`config.mk`:
```
export PLATFORM = asap7
export DESIGN_NAME = sdram_burst_writer
export DESIGN_NICKNAME = d
export VERILOG_FILES = /design/src/rtl/sdram_burst_writer.sv
export SDC_FILE = /design/constraint.sdc
export NUM_CORES = 1
export LEC_CHECK = 0
export ABC_AREA = 0
export BUFFER_PORTS_ARGS = -buffer_cell BUFx2_ASAP7_75t_R
export CORE_MARGIN = 1
export CORE_UTILIZATION = 59
export CORNER = WC
export DETAILED_ROUTE_END_ITERATION = 10
export MAX_ROUTING_LAYER = M5
export PLACE_DENSITY_LB_ADDON = 0.3
export SKIP_LAST_GASP = 1
export SYNTH_ARGS = -nofsm -noshare
export SYNTH_HDL_FRONTEND = slang
export SYNTH_SLANG_ARGS = --single-unit
```
`constraint.sdc`:
```
# times in ps, capacitances in fF
create_clock -name clk -period 1440 [get_ports clk]
set_input_delay 144 -clock clk [delete_from_list [all_inputs] [get_ports clk]]
set_output_delay 144 -clock clk [all_outputs]
set_load 1 [all_outputs]
```
`src/rtl/sdram_burst_writer.sv`:
```
`default_nettype none
// ============================================================================
// sdram_burst_writer : decodes {bank,row,col}, runs one page-truncated
//                      ACTIVE / WRITE / BST / PRECHARGE full-page write burst
// Rev 1.0
// ============================================================================
module sdram_burst_writer #(
   parameter int BA_W    = 2,
   parameter int ROW_W   = 13,
   parameter int COL_W   = 9,
   parameter int DATA_W  = 16,
   parameter int TRCD    = 2,
   parameter int TWR     = 2,
   parameter int TRP     = 2,
   parameter bit PRE_ALL = 1'b0
) (
   input  logic                          clk,
   input  logic                          rst,
   input  logic                          init_end_i,
   input  logic                          wr_en_i,
   input  logic [BA_W+ROW_W+COL_W-1:0]   wr_addr_i,
   input  logic [COL_W:0]                wr_burst_len_i,
   input  logic [DATA_W-1:0]             wr_data_i,
   output logic                          wr_ack_o,
   output logic [3:0]                    wr_cmd_o,
   output logic [BA_W-1:0]               wr_ba_o,
   output logic [ROW_W-1:0]              wr_sdram_addr_o,
   output logic                          wr_sdram_en_o,
   output logic [DATA_W-1:0]             wr_sdram_data_o,
   output logic                          wr_busy_o,
   output logic                          wr_end_o,
   output logic [COL_W:0]                wr_len_done_o
);

   localparam int CW = COL_W + 1;
   localparam int AW = BA_W + ROW_W + COL_W;

   localparam logic [3:0] c_cmd_act = 4'b0011;
   localparam logic [3:0] c_cmd_wr  = 4'b0100;
   localparam logic [3:0] c_cmd_bst = 4'b0110;
   localparam logic [3:0] c_cmd_pre = 4'b0010;
   localparam logic [3:0] c_cmd_nop = 4'b0111;

   localparam logic [CW-1:0]    c_one       = CW'(1);
   localparam logic [CW-1:0]    c_page      = CW'(1) << COL_W;
   localparam logic [CW-1:0]    c_trcd_load = CW'(TRCD - 2);
   localparam logic [CW-1:0]    c_twr_load  = CW'(TWR - 2);
   localparam logic [CW-1:0]    c_trp_load  = CW'(TRP - 2);
   localparam logic [ROW_W-1:0] c_a10       = ROW_W'(1) << 10;
   localparam logic [ROW_W-1:0] c_pre_addr  = PRE_ALL ? c_a10 : '0;

   typedef enum logic [2:0] {
      S_IDLE   = 3'd0,
      S_ACTIVE = 3'd1,
      S_TRCD   = 3'd2,
      S_WRITE  = 3'd3,
      S_TWR    = 3'd4,
      S_PRE    = 3'd5,
      S_TRP    = 3'd6,
      S_END    = 3'd7
   } state_t;

   state_t              state_q, state_d;
   logic [CW-1:0]       cnt_q, cnt_d;
   logic [CW-1:0]       len_q, len_d;
   logic [BA_W-1:0]     bank_q, bank_d;
   logic [ROW_W-1:0]    row_q, row_d;
   logic [COL_W-1:0]    col_q, col_d;
   logic [3:0]          cmd_q, cmd_d;
   logic [BA_W-1:0]     ba_q, ba_d;
   logic [ROW_W-1:0]    addr_q, addr_d;
   logic                ack_q, ack_d;
   logic                en_q, en_d;
   logic                busy_q, busy_d;
   logic                end_q, end_d;
   logic [CW-1:0]       len_done_q, len_done_d;

   logic [CW-1:0]       w_room;
   logic [CW-1:0]       w_len_eff;
   logic                w_start;

   // Words left in the page from the start column; clips oversize requests too.
   assign w_room    = c_page - CW'(wr_addr_i[COL_W-1:0]);
   assign w_len_eff = (wr_burst_len_i > w_room) ? w_room : wr_burst_len_i;
   assign w_start   = wr_en_i & init_end_i & (wr_burst_len_i != '0);

   // cnt_q holds the number of cycles left in the current state after this one.
   always_comb begin
      state_d = state_q;
      cnt_d   = cnt_q;
      len_d   = len_q;
      bank_d  = bank_q;
      row_d   = row_q;
      col_d   = col_q;
      case (state_q)
         S_IDLE: begin
            if (w_start) begin
               state_d = S_ACTIVE;
               cnt_d   = '0;
               bank_d  = wr_addr_i[AW-1 -: BA_W];
               row_d   = wr_addr_i[COL_W +: ROW_W];
               col_d   = wr_addr_i[COL_W-1:0];
               len_d   = w_len_eff;
            end
         end
         S_ACTIVE: begin
            if (TRCD == 1) begin
               state_d = S_WRITE;
               cnt_d   = len_q - c_one;
            end else begin
               state_d = S_TRCD;
               cnt_d   = c_trcd_load;
            end
         end
         S_TRCD: begin
            if (cnt_q == '0) begin
               state_d = S_WRITE;
               cnt_d   = len_q - c_one;
            end else begin
               cnt_d = cnt_q - c_one;
            end
         end
         S_WRITE: begin
            if (cnt_q == '0) begin
               state_d = S_TWR;
               cnt_d   = c_twr_load;
            end else begin
               cnt_d = cnt_q - c_one;
            end
         end
         S_TWR: begin
            if (cnt_q == '0) begin
               state_d = S_PRE;
            end else begin
               cnt_d = cnt_q - c_one;
            end
         end
         S_PRE: begin
            if (TRP == 1) begin
               state_d = S_END;
            end else begin
               state_d = S_TRP;
               cnt_d   = c_trp_load;
            end
         end
         S_TRP: begin
            if (cnt_q == '0) begin
               state_d = S_END;
            end else begin
               cnt_d = cnt_q - c_one;
            end
         end
         S_END:   state_d = S_IDLE;
         default: state_d = S_IDLE;
      endcase

      // Outputs are registered, so they are decoded from the state being entered.
      cmd_d      = c_cmd_nop;
      ba_d       = '1;
      addr_d     = '1;
      ack_d      = 1'b0;
      en_d       = 1'b0;
      busy_d     = (state_d != S_IDLE);
      end_d      = (state_d == S_END);
      len_done_d = end_d ? len_d : '0;
      case (state_d)
         S_ACTIVE: begin
            cmd_d  = c_cmd_act;
            ba_d   = bank_d;
            addr_d = row_d;
         end
         S_WRITE: begin
            en_d  = 1'b1;
            ack_d = (cnt_d != '0);
            if (state_q != S_WRITE) begin
               cmd_d  = c_cmd_wr;
               ba_d   = bank_d;
               addr_d = ROW_W'(col_d) & ~c_a10;
            end
         end
         S_TWR: begin
            if (state_q == S_WRITE) begin
               cmd_d  = c_cmd_bst;
               ba_d   = bank_d;
               addr_d = '0;
            end
         end
         S_PRE: begin
            cmd_d  = c_cmd_pre;
            ba_d   = bank_d;
            addr_d = c_pre_addr;
         end
         default: ;
      endcase
      // First request runs one cycle ahead of the first data beat.
      if ((state_d == S_TRCD && cnt_d == '0) || (state_d == S_ACTIVE && TRCD == 1)) begin
         ack_d = 1'b1;
      end
   end

   always_ff @(posedge clk) begin
      if (rst) begin
         state_q    <= S_IDLE;
         cnt_q      <= '0;
         len_q      <= '0;
         bank_q     <= '0;
         row_q      <= '0;
         col_q      <= '0;
         cmd_q      <= c_cmd_nop;
         ba_q       <= '1;
         addr_q     <= '1;
         ack_q      <= 1'b0;
         en_q       <= 1'b0;
         busy_q     <= 1'b0;
         end_q      <= 1'b0;
         len_done_q <= '0;
      end else begin
         state_q    <= state_d;
         cnt_q      <= cnt_d;
         len_q      <= len_d;
         bank_q     <= bank_d;
         row_q      <= row_d;
         col_q      <= col_d;
         cmd_q      <= cmd_d;
         ba_q       <= ba_d;
         addr_q     <= addr_d;
         ack_q      <= ack_d;
         en_q       <= en_d;
         busy_q     <= busy_d;
         end_q      <= end_d;
         len_done_q <= len_done_d;
      end
   end

   assign wr_cmd_o        = cmd_q;
   assign wr_ba_o         = ba_q;
   assign wr_sdram_addr_o = addr_q;
   assign wr_ack_o        = ack_q;
   assign wr_sdram_en_o   = en_q;
   assign wr_busy_o       = busy_q;
   assign wr_end_o        = end_q;
   assign wr_len_done_o   = len_done_q;
   assign wr_sdram_data_o = en_q ? wr_data_i : '0;

endmodule
`default_nettype wire
```
Yosys cells after proc, flatten, opt, wreduce, memory -nomap -nowiden
Cells that the tools add are included.

Order comparisons: 1. Reduce and logical (&&, ||, !) cells: 11. Equal/unequal tests: 14. Muxes and demuxes: 33. $add $sub $neg: 3. Bitwise operators: 3.

Operators with widths (count): two-way mux 10 bit (7); two-way mux 13 bit (4); case mux 13 bit (4 select lines) (1); case mux 10 bit (5 select lines) (1); case mux 3 bit (8 select lines) (1); == test 3 bit (second input constant) (7); zero test 10 bit (2); nonzero test 10 bit (2); subtractor 10 x 1 -> 10 bit (second input constant) (2); two-way mux 9 bit (2); two-way mux 16 bit (1); two-way mux 3 bit (5); == test 3 x 2 -> 1 bit (second input constant) (4); case mux 3 bit (4 select lines) (1); greater-than comparator 10 bit (1); two-way mux 2 bit (5); subtractor 10 x 9 -> 10 bit (first input constant) (1); OR reduction 2 bit (4); == test 3 x 1 -> 1 bit (second input constant) (2); case mux 2 bit (3 select lines) (1); two-way mux 1 bit (4); zero test 3 bit (1); != test 3 x 2 -> 1 bit (second input constant) (1); nonzero test 3 bit (1); other kinds (3) (4).

Word-level logic and storage cells: 79. Register bits after elaboration: 80.

Logic depth before layout (Yosys ltp)
Gate-level depths: netlist (run 1).

Depth in word-level cells: 7. Depth in mapped cells: 11. Gate-level depth less buffers: 8.

Least setup slack after synthesis (run 1)
OpenSTA, ideal clock, no wires.

Path type: input-to-reg. From: in wr_addr_i[6]. To: reg len_q[5]. Setup time: 29.8 ps. Data arrival time: 580.8 ps. Data required time: 1410.2 ps. Slack: 829.4 ps. Path buffers: 3. Cell stages on the path: 11. Cell sequence: BUFx6f -> OR4x1 -> OR3x1 -> BUFx3 -> AO21x1 -> AO211x2 -> AO211x2 -> AO21x2 -> BUFx12f -> OA21x2 -> AOI221x1.

Cells in the longest elaborated chain, start to end: 5.

RTL lines: start, declared (RTL line 21) `input logic [BA_W+ROW_W+COL_W-1:0] wr_addr_i,`; subtractor 10 x 9 -> 10 bit (RTL line 83) `assign w_room = c_page - CW'(wr_addr_i[COL_W-1:0]);`; greater-than comparator 10 bit (RTL line 84) `assign w_len_eff = (wr_burst_len_i > w_room) ? w_room : wr_burst_len_i;`; two-way mux 10 bit (RTL line 84); two-way mux 10 bit (RTL line 97) `if (w_start) begin`; two-way mux 10 bit (RTL line 95) `case (state_q)`; end signal, assigned (RTL line 220) `len_q <= len_d;`; end, declared (RTL line 65) `logic [CW-1:0] len_q, len_d;`.

Every way passes these cells. A chain may end at the register's enable or synchronous reset.

Worst setup path after layout (run 1)
From: reg cnt_q[0]. To: reg ack_q (netlist: wr_ack_o).

Cells in the longest elaborated chain, start to end: 6.

RTL lines: start, declared (RTL line 64) `logic [CW-1:0] cnt_q, cnt_d;`; start signal, assigned (RTL line 219) `cnt_q <= cnt_d;`; subtractor 10 x 1 -> 10 bit or zero test 10 bit (tied branches); two-way mux 10 bit (tied with other cells) (RTL line 132, 147); case mux 10 bit (5 select lines) or case mux 3 bit (8 select lines) (tied branches) (RTL line 95); nonzero test 10 bit (tied with other cells) (RTL line 174) `ack_d = (cnt_d != '0);`; two-way mux 1 bit or logical AND 1 bit (tied branches) (RTL line 166, 196); two-way mux 1 bit (*) (RTL line 196) `if ((state_d == S_TRCD && cnt_d == '0) || (state_d == S_ACTIVE && TRCD == 1)) begin`; end signal, assigned (RTL line 227) `ack_q <= ack_d;`; end, declared (RTL line 72) `logic ack_q, ack_d;`.

Every way passes the cells marked *; elsewhere a longest branch is shown, timed or not.

==> run_results.csv, run 1 <==
group,metric,value,unit
cts,cts_resized,0,
sta,setup_viol,0,
synthesis,synth_area_leaders,"DFFHQNx1 (33%), NAND2x1 (5.0%), AND2x2 (4.7%)",
synthesis,yosys.area.top_type,"DFFHQNx1",
pwr,comb_power_share,0.547,
placed_design,dpl.cell_count,602,
finish,diodes,0,
synthesis,ys_types,42,
finish,nNetsFinal,595,
worst_setup_path,critical_path_class,"reg -> reg",
sta,rsz0062_at_grt,"no",
sta,tns,0,ps
route,ant_nets,0,
pwr,p_int,132,µW
die,dieHeight,12.0,µm
synthesis,synthesis.nets,524,
synthesis,syn-cell-area,59.1,µm²
sta,hold_viol,0,
sta,tightest_slew,230,ps
sta,report.final.slew_viol_count,0,
cts,cts_setup_buffers,0,
synthesis,synth-seq-area-share,0.326,
pwr,seqPwrFrac,0.310,
route,drc,0,
placed_design,portBuffers,101,
placed_design,gp_congestion,0.643,
sta,fmax,1560,MHz
pwr,p_sw,86.7,µW
pwr,switching_share,0.394,
cts,clock_latency,98,ps
synthesis,ys_ff_latch,66,
cts,root_buffer,"BUFx2",
min_path,min_path_cells,2,
finish,layout_common_cells,"BUFx2 (112), DFFHQNx1 (66), INVx1 (58)",
synthesis,avgSynthCellArea,0.126,µm²
placed_design,hpwl,913,µm
outcome,status,"complete, no violations",
finish,synthToLayoutAreaGrowth,13.2,%
worst_setup_path,crit_start,"cnt_q[0]$_SDFF_PP0_",
route,num_vias,4355,
worst_setup_path,cp-end-kind,"flip-flop",
flow_run,cap_violations,0,
cts,cts_buffers,9,
sta,clock_skew,9.31,ps
finish,fin_cells,618,
pwr,p_leak,0.795,µW
worst_setup_path,r2r-end,"wr_ack_o$_SDFF_PP0_",
min_path,hold_class,"in -> reg",
pwr,ir_drop,2.00,mV
worst_setup_path,arrival,715,ps
route,drt-initial-drc-count,123,
worst_setup_path,r2r_slack,801,ps
grt,grt_max_degree,32,
cts,cts_sinks,66,
grt,grt_use_total,0.127,
grt,grt_pass1_vias,4016,
die,rows,36,
pwr,clock_power_share,0.143,
cts,path_clk_slew,59,ps
cts,cts_tree,"built",
synthesis,synthCells,470,
die,core-area,96.6,µm²
worst_setup_path,worstPathRequired,1515,ps
route,firstDrtPassIters,4,
route,drt-total-wl,1.17,mm
grt,grt_remaining_overflow,0,
cts,postCtsHoldBufs,0,
worst_setup_path,worstSetupStartpointType,"flip-flop",
cts,cts_buffer_depth,2,
worst_setup_path,reg2reg_from,"cnt_q[0]$_SDFF_PP0_",
finish,layout_commonest_cell,"BUFx2",
die,ios,103,
synthesis,synth_top_cell_area_share,0.326,
sta,final.min_clock_period,639,ps
sta,slew_headroom,0.281,
cts,h-tree-depth,3,
worst_setup_path,worstRegToRegCells,8,
route,wl_per_cell,1.90,µm
min_path,worstHoldEndpoint,"wr_sdram_addr_o[10]$_SDFF_PP1_",
synthesis,yosys_warnings,1,
die,dieArea,144,µm²
sta,period_share,0.444,
route,viasPerCell,7.05,
finish,drive_gt1_frac,0.416,
grt,grt_pass1_wl,1.89,mm
worst_setup_path,cp_max_fo,12,
die,die_x,12.0,µm
min_path,hp-start,"wr_addr_i[19]",
pwr,p_per_area,3290,nW/µm²
die,start_util,0.612,
==> kinds of logic (layout without fill, tap and decap cells) <==
family          Yosys count  after routing  synth area share
simple gates            155            155             0.246
compound gates          128            128             0.272
buf+inv                 101            177             0.104
flops                    66             66             0.326
xor+xnor                 19             19            0.0518
other cells               1              1          0.000741
==> final cells by class <==
class                           instances  area [µm²]
Clock inverter                          5       0.510
Sequential cell                        66        19.2
Multi-Input combinational cell        302        33.6
Tap cell                               72        2.10
Fill cell                             493        29.7
Inverter                               58        2.54
Timing Repair Buffer                  103        7.51
Clock buffer                           11        1.30
Tie cell                                1      0.0437
==> Yosys cell counts <==
library cell  count
AND2x2           32
AND3x1           16
AND4x1            5
AND5x1            6
AO211x2           3
AO21x1           27
AO21x2            1
AO221x1          10
AO22x1            1
AO32x1            3
AO33x2            1
AOI211x1          1
AOI21x1          16
AOI221x1          9
AOI22x1           4
BUFx12f           1
BUFx2            35
BUFx3             3
BUFx4f            2
BUFx6f            2
DFFHQNx1         66
INVx1            58
NAND2x1          34
NAND3x1           5
NOR2x1           23
NOR3x1            1
OA211x2          17
OA21x2           20
OA22x2            2
OA31x2            4
OA33x2            2
OAI21x1           5
OAI22x1           2
OR2x2             7
OR3x1            12
OR4x1            11
OR5x1             2
OR5x2             1
TIELOx1           1
XNOR2x1           1
XNOR2x2          12
XOR2x2            6
==> flip-flops by register name (all words and copies together), names as in the netlist, 2 cells and up <==
name and count:
len_q 10, wr_cmd_o 3, col_q 9, state_q 3, bank_q 2, wr_sdram_addr_o 13
cnt_q 10, wr_len_done_o 10, wr_ba_o 2
==> routing by layer <==
layer	wire, µm	GRT usage
M3	519	0.179
M4	138	0.0277
M7	0	-
M6	0	-
M5	42	0.0340
M2	472	0.240
==> how the worst max path moves through the flow <==
stage | end | slack, ps | cells after the start
2_1_floorplan | len_q[5]$_SDFF_PP0_ | 829 | 11
3_3_place_gp | wr_ba_o[1]$_SDFF_PP1_ | 765 | 9
3_5_place_dp | wr_ba_o[0]$_SDFF_PP1_ | 755 | 9
4_1_cts | wr_ack_o$_SDFF_PP0_ | 808 | 8
5_1_grt | wr_ack_o$_SDFF_PP0_ | 780 | 8
6_report | wr_ack_o$_SDFF_PP0_ | 801 | 8
==> power groups by stage <==
| stage | combinational [µW] | sequential (µW) | clock [µW] |
|---|---|---|---|
| 2_1_floorplan | 108 | 67.4 | 0 |
| 3_5_place_dp | 119 | 70.0 | 0 |
| 4_1_cts | 119 | 68.0 | 31.7 |
| 6_report | 120 | 68.1 | 31.5 |
| 3_3_place_gp | 118 | 69.9 | 0 |
| 5_1_grt | 126 | 68.8 | 33.2 |
==> per-stage QoR <==
step                instance area, µm²  hold slack (ps)  utilization  total power (µW)  worst slack [ps]
detailed placement                65.1             97.6        0.674               189               755
finish                            66.9             68.3        0.692               220               801
global placement                  65.1             96.7        0.674               188               765
floorplan                         59.1             91.1            -               175               829
CTS                               66.9             63.6        0.692               219               808
global route                      66.9             55.7        0.692               228               780
==> worst max-delay path, stage by stage (launching register included) <==
cell and delay (ps):
DFFHQNx1 119, AND5x1 111, NAND2x1 75, AND2x2 74, AOI22x1 32, AND5x1 61
AND5x1 68, AND4x1 49, AO21x1 25
Note: power is estimated with default switching activity, not from simulation.
==> run 2, diff against run 1 <==
--- a/config.mk
+++ b/config.mk
@@ -8,7 +8,7 @@
 export ABC_AREA = 0
 export BUFFER_PORTS_ARGS = -buffer_cell BUFx2_ASAP7_75t_R
 export CORE_MARGIN = 1
-export CORE_UTILIZATION = 59
+export CORE_UTILIZATION = 50
 export CORNER = WC
 export DETAILED_ROUTE_END_ITERATION = 10
 export MAX_ROUTING_LAYER = M5
==> constraint.sdc (replaced) <==
# times in ps, capacitances in fF
create_clock -name clk -period 580 [get_ports clk]
set_input_delay 58 -clock clk [delete_from_list [all_inputs] [get_ports clk]]
set_output_delay 58 -clock clk [all_outputs]
set_load 1 [all_outputs]
==> run_results.csv, run 2 (synthesis results as in run 1) <==
group,metric,value,unit
cts,cts_setup_buffers,0,
sta,final.min_clock_period,557,ps
die,die_x,12.9,µm
route,drc,0,
sta,tns,0,ps
cts,path_clk_slew,31,ps
grt,grt_pass1_vias,4220,
worst_setup_path,worstSetupStartpointType,"flip-flop",
cts,cts_tree,"built",
grt,grt_pass1_wl,1.94,mm
route,firstDrtPassIters,4,
cts,cts_buffers,9,
finish,drive_gt1_frac,0.444,
worst_setup_path,critical_path_class,"reg -> reg",
sta,whs,18.7,ps
grt,grt_remaining_overflow,0,
die,core-area,114,µm²
cts,clock_latency,88,ps
die,rows,39,
die,dieHeight,12.9,µm
sta,hold_viol,0,
worst_setup_path,cp_max_fo,8,
placed_design,gp_congestion,0.698,
worst_setup_path,worstPathRequired,649,ps
sta,tightest_slew,165,ps
sta,setup_viol,0,
route,wl_per_cell,1.88,µm
worst_setup_path,arrival,625,ps
finish,synthToLayoutAreaGrowth,17.7,%
route,ant_nets,0,
sta,report.final.slew_viol_count,0,
finish,fill_cells,620,
route,num_vias,4489,
sta,rsz0062_at_grt,"no",
die,dieArea,166,µm²
cts,root_buffer,"BUFx4",
finish,largest_reg_flops,13,
flow_run,cap_violations,0,
die,start_util,0.519,
sta,clock_skew,5.31,ps
grt,grt_max_degree,40,
cts,h-tree-depth,3,
placed_design,portBuffers,101,
worst_setup_path,crit_start,"cnt_q[2]$_SDFF_PP0_",
route,drt-total-wl,1.23,mm
route,viasPerCell,6.88,
pwr,ir_drop,4.28,mV
die,ios,103,
finish,layout_common_cells,"BUFx2 (132), DFFHQNx1 (66), INVx1 (58)",
grt,grt_use_total,0.116,
outcome,status,"complete, no violations",
finish,diodes,0,
finish,layout_commonest_cell,"BUFx2",
sta,period_share,0.960,
pwr,p_per_area,8210,nW/µm²
worst_setup_path,cp-end-kind,"flip-flop",
finish,nNetsFinal,625,
sta,fin_ws,23.3,ps
cts,cts_sinks,66,
min_path,hold_class,"in -> reg",
min_path,hp-start,"wr_burst_len_i[7]",
pwr,p_leak,0.839,µW
route,drt-initial-drc-count,130,
worst_setup_path,reg2reg_from,"cnt_q[2]$_SDFF_PP0_",
sta,slew_headroom,0.484,
sta,fmax,1800,MHz
cts,cts_buffer_depth,2,
cts,cts_resized,0,
placed_design,pre_cts_ws,13.5,ps
worst_setup_path,r2r_slack,23,ps
placed_design,hpwl,978,µm
-- run 2: changes by cell type in the layout (fill, tap and decap cells not counted) --
cell	before	now
BUFx10	1	2
BUFx2	112	132
BUFx4	0	9
BUFx4f	0	1
BUFx5	0	1
BUFx6f	0	1
INVx3	1	0
INVx5	2	0
INVx6	2	0
-- run 2: critical path, stage by stage (launching register included) --
cell	delay, ps
DFFHQNx1	95
AND5x1	94
NAND2x1	53
AND2x2	64
AOI22x1	30
AND5x1	59
AND5x1	66
AND4x1	49
AO21x1	25
-- run 2: report_power, final --
group	total [µW]	switching, µW	leakage (µW)	internal, µW
sequential	162	13.6	0.186	148
combinational	324	164	0.617	159
clock	84.7	34.3	0.0361	50.3
-- run 2: metrics by stage --
step                      utilization  std cells  power [µW]  area, µm²
after CTS                       0.611        652         570       69.5
after detailed placement        0.591        634         487       67.3
after global routing            0.611        652         590       69.5
after floorplan                     -        470         434       59.1
after global placement          0.591        634         484       67.3
final                           0.611        652         571       69.5
-- run 2: path summary, 6_finish.rpt --
path / end / cells after the start
min: len_q[7]$_SDFF_PP0_ / 3
max reg2reg: wr_ack_o$_SDFF_PP0_ / 8
max: wr_ack_o$_SDFF_PP0_ / 8
min reg2reg: wr_ba_o[0]$_SDFF_PP1_ / 2
-- run 2: layout make-up --
cell class                      count  area (µm²)  share of cell area
Tap cell                           78        2.27              0.0327
Tie cell                            1      0.0437            0.000629
Clock buffer                       14        1.95              0.0281
Inverter                           58        2.54              0.0365
Sequential cell                    66        19.2               0.277
Timing Repair Buffer              133        9.81               0.141
Multi-Input combinational cell    302        33.6               0.484
-- run 2: per-layer routing --
metal | routed length [µm] | global-route usage | part of all wire | up-vias
M7 | 0 | - | 0 | -
M6 | 0 | - | 0 | 0
M5 | 46 | 0.0297 | 0.038 | 0
M4 | 136 | 0.0230 | 0.11 | 50
M3 | 559 | 0.170 | 0.46 | 297
M2 | 484 | 0.212 | 0.39 | 2325
M1 | - | - | - | 1817
-- run 2: what timing repair did --
action	4_1_cts	5_1_grt
hold buffers	4	0
hold endpoints to repair	4	0
endpoints found under the setup margin	0	0
==> run 3, diff against run 2 <==
--- a/config.mk
+++ b/config.mk
@@ -7,8 +7,10 @@
 export LEC_CHECK = 0
 export ABC_AREA = 0
 export BUFFER_PORTS_ARGS = -buffer_cell BUFx2_ASAP7_75t_R
+export CELL_PAD_IN_SITES_DETAIL_PLACEMENT = 1
+export CELL_PAD_IN_SITES_GLOBAL_PLACEMENT = 1
 export CORE_MARGIN = 1
-export CORE_UTILIZATION = 50
+export CORE_UTILIZATION = 39
 export CORNER = WC
 export DETAILED_ROUTE_END_ITERATION = 10
 export MAX_ROUTING_LAYER = M5
==> run_results.csv, run 3 (synthesis results as in run 1) <==
group,metric,value,unit
worst_setup_path,cp_max_fo,10,
grt,grt_use_total,0.105,
die,die_x,14.3,µm
die,start_util,0.397,
finish,layout_common_cells,"BUFx2 (139), DFFHQNx1 (66), INVx1 (58)",
worst_setup_path,worst-path-buf-inv,0,
min_path,min_path_cells,3,
die,ios,103,
grt,grt_max_degree,40,
cts,cts_tree,"built",
sta,final.min_clock_period,554,ps
sta,slew_headroom,0.317,
finish,diodes,0,
cts,root_buffer,"BUFx4",
pwr,comb_power_share,0.561,
pwr,switching_share,0.373,
die,rows,45,
cts,cts_buffer_depth,2,
grt,grt_pass1_vias,4437,
finish,nNetsFinal,630,
route,viasPerCell,6.75,
pwr,p_leak,0.847,µW
sta,hold_viol,0,
min_path,hp-start,"wr_burst_len_i[7]",
die,core-area,149,µm²
finish,synthToLayoutAreaGrowth,19.2,%
flow_run,cap_violations,0,
finish,post-route-util,0.473,
cts,postCtsHoldBufs,4,
worst_setup_path,worstPathRequired,654,ps
sta,setup_viol,0,
worst_setup_path,crit_start,"state_q[2]$_SDFF_PP0_",
placed_design,gp_congestion,0.569,
worst_setup_path,crit_family,"simple AND/OR/NAND/NOR gates",
cts,path_clk_slew,31,ps
sta,period_share,0.954,
worst_setup_path,cpMostUsedCell,"AND2x2",
finish,drive_gt1_frac,0.451,
outcome,status,"complete, no violations",
sta,clock_skew,6.86,ps
sta,fmax,1810,MHz
worst_setup_path,path_cells,"NAND3x1 > OR5x1 > AND2x2 > AND2x2 > OA211x2 > AND5x1 > AND4x1 > AO21x1",
cts,cts_sinks,66,
pwr,clock_power_share,0.160,
worst_setup_path,cp-end-kind,"flip-flop",
route,wl_per_cell,2.00,µm
route,ant_nets,0,
cts,cts_buffers,9,
worst_setup_path,critPathSlowestCell,"DFFHQNx1",
sta,tns,0,ps
cts,cts_resized,0,
route,drt-initial-drc-count,100,
worst_setup_path,cp.depth,8,
die,dieHeight,14.3,µm
placed_design,dpl.cell_count,651,
cts,cts_setup_buffers,0,
cts,h-tree-depth,3,
worst_setup_path,critical_path_class,"reg -> reg",
grt,grt_remaining_overflow,0,
sta,rsz0062_at_grt,"no",
finish,largest_reg_flops,13,
placed_design,portBuffers,101,
pwr,seqPwrFrac,0.279,
route,firstDrtPassIters,3,
worst_setup_path,worstRegToRegCells,8,
route,num_vias,4526,
pwr,p_sw,217,µW
worst_setup_path,worstSetupStartpointType,"flip-flop",
sta,whs,15.7,ps
pwr,p_int,365,µW
finish,layout_commonest_cell,"BUFx2",
route,drt-total-wl,1.34,mm
worst_setup_path,slowest_delay,130,ps
cts,clock_latency,92,ps
sta,tightest_slew,218,ps
die,dieArea,205,µm²
sta,fin_ws,26.4,ps
sta,report.final.slew_viol_count,0,
pwr,p_per_area,8280,nW/µm²
grt,grt_pass1_wl,2.17,mm
min_path,hold_class,"in -> reg",
route,drc,0,
placed_design,pre_cts_ws,8.67,ps
worst_setup_path,arrival,628,ps
finish,fin_cells,671,
placed_design,hpwl,1.07,mm
pwr,ir_drop,2.78,mV
worst_setup_path,reg2reg_from,"state_q[2]$_SDFF_PP0_",
run 3: cell types whose count changed in the layout (fill, tap and decap cells not counted), sizes merged:
cell,change
BUF,+6
INV,+1
run 3: final cells by class:
cell class | instances | area [µm²]
Fill cell | 1023 | 78.5
Sequential cell | 66 | 19.2
Clock buffer | 15 | 2.11
Tie cell | 1 | 0.0437
Multi-Input combinational cell | 302 | 33.6
Tap cell | 90 | 2.62
Timing Repair Buffer | 138 | 10.1
Inverter | 58 | 2.54
Clock inverter | 1 | 0.102
run 3: power groups by stage:
stage	clock [µW]	combinational [µW]	sequential [µW]
floorplan	0	267	167
global placement	0	321	167
detailed placement	0	325	167
CTS	94.3	327	163
global route	98.4	343	164
finish	93.3	327	163
run 3: path summary, 6_finish.rpt:
kind | end | slack (ps)
min reg2reg | wr_len_done_o[5]$_SDFF_PP0_ | 90
min | len_q[7]$_SDFF_PP0_ | 16
max reg2reg | wr_ack_o$_SDFF_PP0_ | 26
max | wr_ack_o$_SDFF_PP0_ | 26
run 3: worst register-to-register path: cells and delay by family, from the launching register on:
| kind | cells | stage delay, ps |
|---|---|---|
| AOI/OAI and AO/OA | 2 | 74 |
| and+or+nand+nor | 6 | 335 |
| DFF | 1 | 130 |
run 3: metal layers:
metal	global-route usage	vias to the layer above	routed length, µm
M1	-	1828	-
M2	0.176	2460	539
M3	0.168	185	669
M4	0.0228	53	84
M5	0.0241	0	47
M6	-	0	0
M7	-	-	0
run 3: stage by stage:
step           cell area (µm²)  power (µW)
2_1_floorplan             59.1         434
3_3_place_gp              67.9         488
3_5_place_dp              67.9         492
4_1_cts                   70.4         584
5_1_grt                   70.4         605
6_report                  70.4         583
